$ cat src/rtl/mul_pipe_ctrl_pkg.sv
// Shared opcodes and defaults for the multiply pipeline controller.
// Pipelined multiply is enabled by defining MUL_PIPE_CTRL_MUL_PIPE_EN.
package mul_pipe_ctrl_pkg;

  localparam int MUL_STAGES_DEF = 5;
  localparam int REG_W_DEF = 5;

  localparam logic [6:0] OP_ADD = 7'h00;
  localparam logic [6:0] OP_SUB = 7'h20;
  localparam logic [6:0] OP_MUL = 7'h01;

  function automatic logic is_mul_op(
    input logic [6:0] op
  );
    return op == OP_MUL;
  endfunction

endpackage

$ cat src/rtl/alu.sv
// Single-cycle ALU: ADD, SUB; any other opcode adds.
// Results wrap at 32 bits.
module alu
  import mul_pipe_ctrl_pkg::*;
(
  input  logic [6:0]  opcode,
  input  logic [31:0] a,
  input  logic [31:0] b,
  output logic [31:0] y
);

  always_comb begin
    y = a + b;
    unique case (1'b1)
      (opcode == OP_SUB): y = a - b;
      default:            y = a + b;
    endcase
  end

endmodule

$ cat src/rtl/mul_pipe_ctrl_mul_pipe.sv
// Multiply stage registers: stage 1 holds a low partial product,
// stage 2 completes it, later stages carry the result.
module mul_pipe
  import mul_pipe_ctrl_pkg::*;
#(
  parameter int STAGES = MUL_STAGES_DEF,
  parameter int RW = REG_W_DEF
) (
  input  logic                     clk,
  input  logic                     rst_n,
  input  logic                     start,
  input  logic [31:0]              a,
  input  logic [31:0]              b,
  input  logic [RW-1:0]            rd,
  output logic [STAGES:1]          stage_valid,
  output logic [STAGES:1][RW-1:0]  stage_rd,
  output logic                     fin_valid,
  output logic [RW-1:0]            fin_rd,
  output logic [31:0]              fin_data
);

  logic [31:0] part [1:STAGES-1];
  logic [15:0] a_lo;
  logic [15:0] b_hi;
  logic [15:0] hi;

  // Only the low 16 bits of a*b[31:16] reach the low word.
  assign hi = a_lo * b_hi;

  always_ff @(posedge clk or negedge rst_n) begin
    if (!rst_n) begin
      stage_valid <= '0;
      stage_rd <= '0;
      a_lo <= '0;
      b_hi <= '0;
      for (int k = 1; k < STAGES; k++) begin
        part[k] <= '0;
      end
    end else begin
      stage_valid[1] <= start;
      stage_rd[1] <= rd;
      for (int k = 2; k <= STAGES; k++) begin
        stage_valid[k] <= stage_valid[k-1];
        stage_rd[k] <= stage_rd[k-1];
      end
      part[1] <= a * {16'h0, b[15:0]};
      a_lo <= a[15:0];
      b_hi <= b[31:16];
      for (int k = 2; k < STAGES; k++) begin
        if (k == 2) begin
          part[k] <= part[1] + {hi, 16'h0};
        end else begin
          part[k] <= part[k-1];
        end
      end
    end
  end

  assign fin_valid = stage_valid[STAGES-1];
  assign fin_rd = stage_rd[STAGES-1];

  generate
    if (STAGES == 2) begin : g_short
      assign fin_data = part[1] + {hi, 16'h0};
    end else begin : g_long
      assign fin_data = part[STAGES-1];
    end
  endgenerate

endmodule

$ cat src/rtl/mul_pipe_ctrl.sv
// EX-side multiply controller: ALU ops write back next cycle, MULs after
// MUL_STAGES cycles with interlocks (MUL_PIPE_CTRL_MUL_PIPE_EN).
module mul_pipe_ctrl
  import mul_pipe_ctrl_pkg::*;
#(
  parameter int MUL_STAGES = MUL_STAGES_DEF,
  parameter int REG_W = REG_W_DEF
) (
  input  logic             clk,
  input  logic             rst_n,
  input  logic             issue_valid,
  output logic             issue_ready,
  input  logic [6:0]       issue_opcode,
  input  logic [31:0]      issue_a,
  input  logic [31:0]      issue_b,
  input  logic [REG_W-1:0] issue_rs1,
  input  logic [REG_W-1:0] issue_rs2,
  input  logic [REG_W-1:0] issue_rd,
  output logic             wb_valid,
  output logic [REG_W-1:0] wb_rd,
  output logic [31:0]      wb_data,
  output logic             busy
);

  logic        is_mul;
  logic        accept;
  logic [31:0] alu_y;

  assign is_mul = is_mul_op(issue_opcode);
  assign accept = issue_valid & issue_ready;

  alu u_alu (
    .opcode (issue_opcode),
    .a      (issue_a),
    .b      (issue_b),
    .y      (alu_y)
  );

`ifdef MUL_PIPE_CTRL_MUL_PIPE_EN
  logic [MUL_STAGES:1]            sv;
  logic [MUL_STAGES:1][REG_W-1:0] srd;
  logic                           fin_valid;
  logic [REG_W-1:0]               fin_rd;
  logic [31:0]                    fin_data;
  logic                           raw;
  logic                           waw;
  logic                           port_hz;

  mul_pipe #(
    .STAGES (MUL_STAGES),
    .RW     (REG_W)
  ) u_mul (
    .clk         (clk),
    .rst_n       (rst_n),
    .start       (accept & is_mul),
    .a           (issue_a),
    .b           (issue_b),
    .rd          (issue_rd),
    .stage_valid (sv),
    .stage_rd    (srd),
    .fin_valid   (fin_valid),
    .fin_rd      (fin_rd),
    .fin_data    (fin_data)
  );

  always_comb begin
    raw = 1'b0;
    waw = 1'b0;
    for (int k = 1; k <= MUL_STAGES; k++) begin
      if (sv[k] && srd[k] != '0) begin
        if (srd[k] == issue_rs1 || srd[k] == issue_rs2) raw = 1'b1;
        if (srd[k] == issue_rd) waw = 1'b1;
      end
    end
  end

  // A MUL entering its last stage next edge owns the write port.
  assign port_hz = !is_mul && sv[MUL_STAGES-1];
  assign issue_ready = !issue_valid || !(raw || waw || port_hz);
  assign busy = |sv;

  always_ff @(posedge clk or negedge rst_n) begin
    if (!rst_n) begin
      wb_valid <= 1'b0;
      wb_rd <= '0;
      wb_data <= '0;
    end else if (fin_valid) begin
      wb_valid <= 1'b1;
      wb_rd <= fin_rd;
      wb_data <= fin_data;
    end else if (accept && !is_mul) begin
      wb_valid <= 1'b1;
      wb_rd <= issue_rd;
      wb_data <= alu_y;
    end else begin
      wb_valid <= 1'b0;
    end
  end
`else
  logic [31:0] prod;
  logic        unused_rs;

  assign prod = issue_a * issue_b;
  assign unused_rs = ^{issue_rs1, issue_rs2};
  assign issue_ready = 1'b1;
  assign busy = 1'b0;

  always_ff @(posedge clk or negedge rst_n) begin
    if (!rst_n) begin
      wb_valid <= 1'b0;
      wb_rd <= '0;
      wb_data <= '0;
    end else if (accept) begin
      wb_valid <= 1'b1;
      wb_rd <= issue_rd;
      wb_data <= is_mul ? prod : alu_y;
    end else begin
      wb_valid <= 1'b0;
    end
  end
`endif

endmodule
$ cat config.mk
export PLATFORM = ihp-sg13g2
export DESIGN_NAME = mul_pipe_ctrl
export DESIGN_NICKNAME = d
export VERILOG_FILES = /design/src/rtl/mul_pipe_ctrl_pkg.sv /design/src/rtl/alu.sv /design/src/rtl/mul_pipe_ctrl_mul_pipe.sv /design/src/rtl/mul_pipe_ctrl.sv
export SDC_FILE = /design/constraint.sdc
export NUM_CORES = 1
export LEC_CHECK = 0
export ABC_AREA = 1
export ABC_CLOCK_PERIOD_IN_PS = 12800
export BUFFER_PORTS_ARGS = -buffer_cell sg13g2_buf_2
export CAP_MARGIN = 0
export CELL_PAD_IN_SITES_DETAIL_PLACEMENT = 0
export CELL_PAD_IN_SITES_GLOBAL_PLACEMENT = 1
export CORE_MARGIN = 20
export CORE_UTILIZATION = 45
export DETAILED_ROUTE_END_ITERATION = 10
export PLACE_DENSITY_LB_ADDON = 0.12
export SLEW_MARGIN = 20
export SYNTH_ARGS = -nofsm -noshare
export SYNTH_HDL_FRONTEND = slang
export SYNTH_SLANG_ARGS = --single-unit
$ cat constraint.sdc
create_clock -name clk -period 12.8 [get_ports clk]
set_clock_uncertainty 0.05 [all_clocks]
set_input_delay 2.56 -clock clk [delete_from_list [all_inputs] [get_ports clk]]
set_output_delay 2.56 -clock clk [all_outputs]
set_load 0.005 [all_outputs]
# Yosys cells after proc, flatten, opt, wreduce, memory -nomap -nowiden
# Index checks and enable logic that the tools add are counted.
[totals]
regBits = 38
in_bits = 89
output_inout_bits = 40
[op_classes]
addsub = 2
n_mul = 1
n_eq_ne = 2
n_mux = 3
[op_table]
columns = ["op", "n"]
rows = [
  ["2-to-1 mux 32 bit", 2],
  ["adder 32 bit", 1],
  ["multiplier 32 x 32 -> 32 bit", 1],
  ["subtractor 32 bit", 1],
  ["equality test 7 x 1 -> 1 bit (second input constant)", 1],
  ["equality test 7 x 6 -> 1 bit (second input constant)", 1],
  ["2-to-1 mux 1 bit", 1],
]

# Longest topological paths before layout
[logic_depth]
ltp_word = 3
mapped_depth = 56

# Hierarchy
# A second synthesis with hierarchy kept.
[unflattened]
cells_unflattened = 4004
hier_area_um2 = 41218.4
[modules_own_cells]
columns = ["mod", "n_inst", "cells_each", "area_each_um2", "seq_area_each_um2"]
rows = [
  ["mul_pipe_ctrl", 1, 3588, 37591.4, 1861.6],
  ["alu", 1, 416, 3627.0, 0.0],
]

# Worst setup path before layout
# No wires, ideal clock.
[synth_timing]
path_kind = "input to register"
start = "input issue_b[6]"
end = "register wb_data[31]"
setup_ps = 120
arrival_time_ps = 6081
t_required_ps = 12630
slack_ps = 6549
path_stages = 43
cell_sequence = "buf_16 > buf_16 > nand2_2 > xor2_1 > xor2_1 > xor2_1 > xnor2_1 > xnor2_1 > xnor2_1 > xor2_1 > xnor2_1 > xnor2_1 > xor2_1 > inv_2 > nor2_1 > inv_4 > nand2_2 > xor2_1 > [7 not listed] > nand3_1 > nand2_1 > nand4_1 > nand2_2 > nand3_1 > nand2_1 > nand2_2 > nand2_2 > nand2_2 > nand2_2 > nand2_1 > nand2_2 > nand2_2 > nand2_2 > nand2_1 > nand3_1 > nand3_1 > a21oi_2"
[synth_via]
elab_chain_len = 3
elab_cells_between_ends = 5
[synth_lines]
columns = ["element", "line_no", "rtl"]
rows = [
  ["from (decl)", "mul_pipe_ctrl.sv:15", "input logic [31:0] issue_b,"],
  ["parallel branches: the longest is 2 deep, another holds multiplier 32 x 32 -> 32 bit", "--", ""],
  ["2-to-1 mux 32 bit *", "mul_pipe_ctrl.sv:116", "wb_data <= is_mul ? prod : alu_y;"],
  ["to (signal assigned)", "mul_pipe_ctrl.sv:116", ""],
  ["to (decl)", "mul_pipe_ctrl.sv:21", "output logic [31:0] wb_data,"],
]
# Mark *: on every way between the ends.
# A chain may end at the register's enable or synchronous reset.

==> out/metrics.csv <==
stage,metric,value,unit
grt,grt_usage,9.930,%
floorplanning,tap_cells,0,
clocking,hold_buffers,0,
floorplanning,dieArea,115400,um^2
yosys,synth-seq-cells,38,
clocking,cts_buffer_depth,2,
critical_path,cpLargestDelayFamily,simple AND/OR/NAND/NOR gates,
floorplanning,num_io_pins,129,
finish,fillers,6008,
finish,nNetsFinal,4091,
clocking,clock_sinks,38,
timing,fin_crit,7.282,ns
critical_path,crit_buf_inv,1,
yosys,syn_area,40410,um^2
floorplanning,die_width,339.7,um
critical_path,path_depth,44,
timing,clock.fmax,137.3,MHz
critical_path,critPathArrivalTime,7.27,ns
timing,hold_viol_final,0,
grt,antenna_found_initial,0,
placement,port_buffers,116,
clocking,clkLatencyLatePin,0.16,ns
timing,fanout_violations,0,
detailed_routing,routed_wl,90070,um
critical_path,slowest_delay,0.85,ns
floorplanning,fp.dieH,339.7,um
hold_path,hold_class,reg -> reg,
clocking,htreeDepth,3,
floorplanning,initial_core_util,45.76,%
critical_path,startpoint_type,input port,
placement,place_inst,3991,
detailed_routing,remaining_drc_errors,0,
yosys,yosys_warnings,1,
finish,antenna_cells,0,
clocking,clk_pin_slew_worst_paths,0.02,ns
finish,drive_gt1_share,8.471,%
grt,grt_pass1_wl,138400,um
yosys,yosysSeqAreaShare,4.606,%
yosys,synthCells,3898,
critical_path,cp_data_required_time,12.79,ns
floorplanning,core,88310,um^2
clocking,clock_tree.root_cell,buf_16,
critical_path,criticalPathCategory,in -> reg,
clocking,cts_tree,done,
critical_path,crit_top_cell,nand2_1,
yosys,avgSynthCellArea,10.37,um^2
job,max_cap_violations,0,
timing,finalSetupViolCount,0,
outcome,status,completed,
placement,routabilityCongestion,0.5057,
detailed_routing,dr.pass1.iters,4,
timing,worst_pin_slew,1.117,ns
timing,finalCritPeriodShare,56.89,%
detailed_routing,post_drt_wl_per_cell,22.51,um
finish,final_util,45.22,%
floorplanning,rows,78,
timing,slew_viol_final,0,
detailed_routing,drtIter0Drc,667,
timing,max_slew_margin,55.47,%
grt,grt_start_max_net_pins,9,
detailed_routing,ant_nets,0,
detailed_routing,avgViaCountPerCell,5.494,
yosys,synth_cell_types,37,
hold_path,whs_path_depth,2,
critical_path,cp_max_fo,8,
detailed_routing,vias,21990,
timing,rsz0062_at_grt,false,
timing,final.setup.tns,0,ns
clocking,numCtsBuffers,9,
finish,fin_cells,4002,
yosys,synth_fp_nets,3987,
critical_path,end_kind,flop,
placement,hpwl,79450,um
finish,areaGrowthSynthToFinish,-1.185,%
critical_path,cp_slowest_cell,nor4_1,
clocking,postCtsResizedCells,0,
grt,gr-total-overflow,0,
clocking,cts_setup_buffers,0,
grt,grt_pass1_vias,22150,
critical_path,ff2ff_path_depth,2,
-- layout by cell type (no fill, tap or decap), drive strengths merged --
master	count
a221oi	1
nand2b	149
a22oi	47
or2	9
nor4	3
nor3	1
o21ai	97
nand3b	16
nor2	355
inv	486
nand3	137
and2	70
buf	280
dfrbpq	38
a21o	62
tiehi	1
nand4	3
xor2	436
nor2b	109
xnor2	461
nand2	913
a21oi	322
tielo	1
mux2	5
-- worst reg2reg max path: cells and delay by family, from the launching register on --
kind,cells,stage delay (ns)
DFF,1,0.24
AOI/OAI and AO/OA,1,0.08
buffers and inverters,1,0.05
-- routing by layer --
layer   global-route usage, %  routed length [um]  vias to the layer above
Metal3                  18.65               45270                      212
Metal4                      0                1525                        0
Metal5                      0                   0                        -
Metal1                      -                   -                    12070
Metal2                  21.23               43270                     9704
-- final cells by class --
type                            instances  area (um^2)  area share, %
Multi-Input combinational cell       3196        32780          82.08
Inverter                              484         2684          6.720
Sequential cell                        38         1862          4.662
Timing Repair Buffer                  271         2177          5.452
Clock buffer                            9        408.2          1.022
Tie cell                                2        14.52        0.03635
Clock inverter                          2        10.89        0.02726
-- cells in the mapped netlist --
| cell type | count | area share (%) |
|---|---|---|
| nand2_1 | 781 | 14 |
| inv_1 | 465 | 6.3 |
| xnor2_1 | 461 | 17 |
| xor2_1 | 436 | 16 |
| nor2_1 | 340 | 6.1 |
| a21oi_1 | 300 | 6.7 |
| nand3_1 | 137 | 3.1 |
| nand2_2 | 132 | 3.6 |
| nand2b_1 | 132 | 3.0 |
| nor2b_1 | 103 | 2.3 |
| o21ai_1 | 97 | 2.2 |
| buf_1 | 93 | 1.7 |
| and2_1 | 69 | 1.5 |
| a21o_1 | 62 | 1.9 |
| a22oi_1 | 47 | 1.3 |
| dfrbpq_1 | 38 | 4.6 |
| buf_16 | 36 | 4.0 |
| a21oi_2 | 22 | 0.79 |
| buf_2 | 18 | 0.40 |
| buf_8 | 17 | 0.99 |
| nand2b_2 | 17 | 0.61 |
| nand3b_1 | 16 | 0.50 |
| inv_2 | 15 | 0.27 |
| nor2_2 | 15 | 0.40 |
| buf_4 | 14 | 0.50 |
| or2_1 | 7 | 0.16 |
| nor2b_2 | 6 | 0.19 |
| mux2_1 | 5 | 0.22 |
| inv_4 | 4 | 0.11 |
| nand4_1 | 3 | 0.081 |
| nor4_1 | 3 | 0.081 |
| or2_2 | 2 | 0.054 |
| a221oi_1 | 1 | 0.036 |
| and2_2 | 1 | 0.027 |
| nor3_1 | 1 | 0.022 |
| tiehi | 1 | 0.018 |
| tielo | 1 | 0.018 |
-- final timing paths --
| kind | start | to | slack (ns) |
|---|---|---|---|
| worst max-delay path | issue_opcode[2] | wb_data[30] | 5.52 |
| worst min-delay path | wb_data[23] | wb_data[23] | 0.23 |
| worst max register to register | wb_data[22] | wb_data[22] | 12.25 |
| worst min register to register | wb_data[23] | wb_data[23] | 0.23 |
| max in group asynchronous | rst_n | wb_data[29] | 9.45 |
| min in group asynchronous | rst_n | wb_data[4] | 2.53 |
-- flip-flops by register name, summed over array words and instances (netlist names) --
signal	flops
wb_data	32
wb_rd	5
wb_valid	1
-- kinds of logic after synthesis --
| group | Yosys count | synth area share (%) |
|---|---|---|
| multiplexers | 5 | 0.2245 |
| flip-flops | 38 | 4.606 |
| AO/OA/AOI/OAI | 529 | 12.95 |
| buffers and inverters | 662 | 14.25 |
| other | 2 | 0.03592 |
| AND/OR/NAND/NOR | 1765 | 35.72 |
| XOR/XNOR | 897 | 32.22 |
-- metrics by stage --
step / instance area [um^2] / hold slack, ns / setup WS (ns)
3_3_place_gp: 39520 / 0.2289 / 5.322
2_1_floorplan: 40410 / 0.2253 / 6.549
5_1_grt: 39930 / 0.2568 / 4.869
4_1_cts: 39930 / 0.2384 / 5.471
3_5_place_dp: 39520 / 0.2319 / 5.317
6_report: 39930 / 0.2348 / 5.518
Power is not shown: default switching activity piles up to over one toggle a cycle in this logic, so the estimate is an artifact.
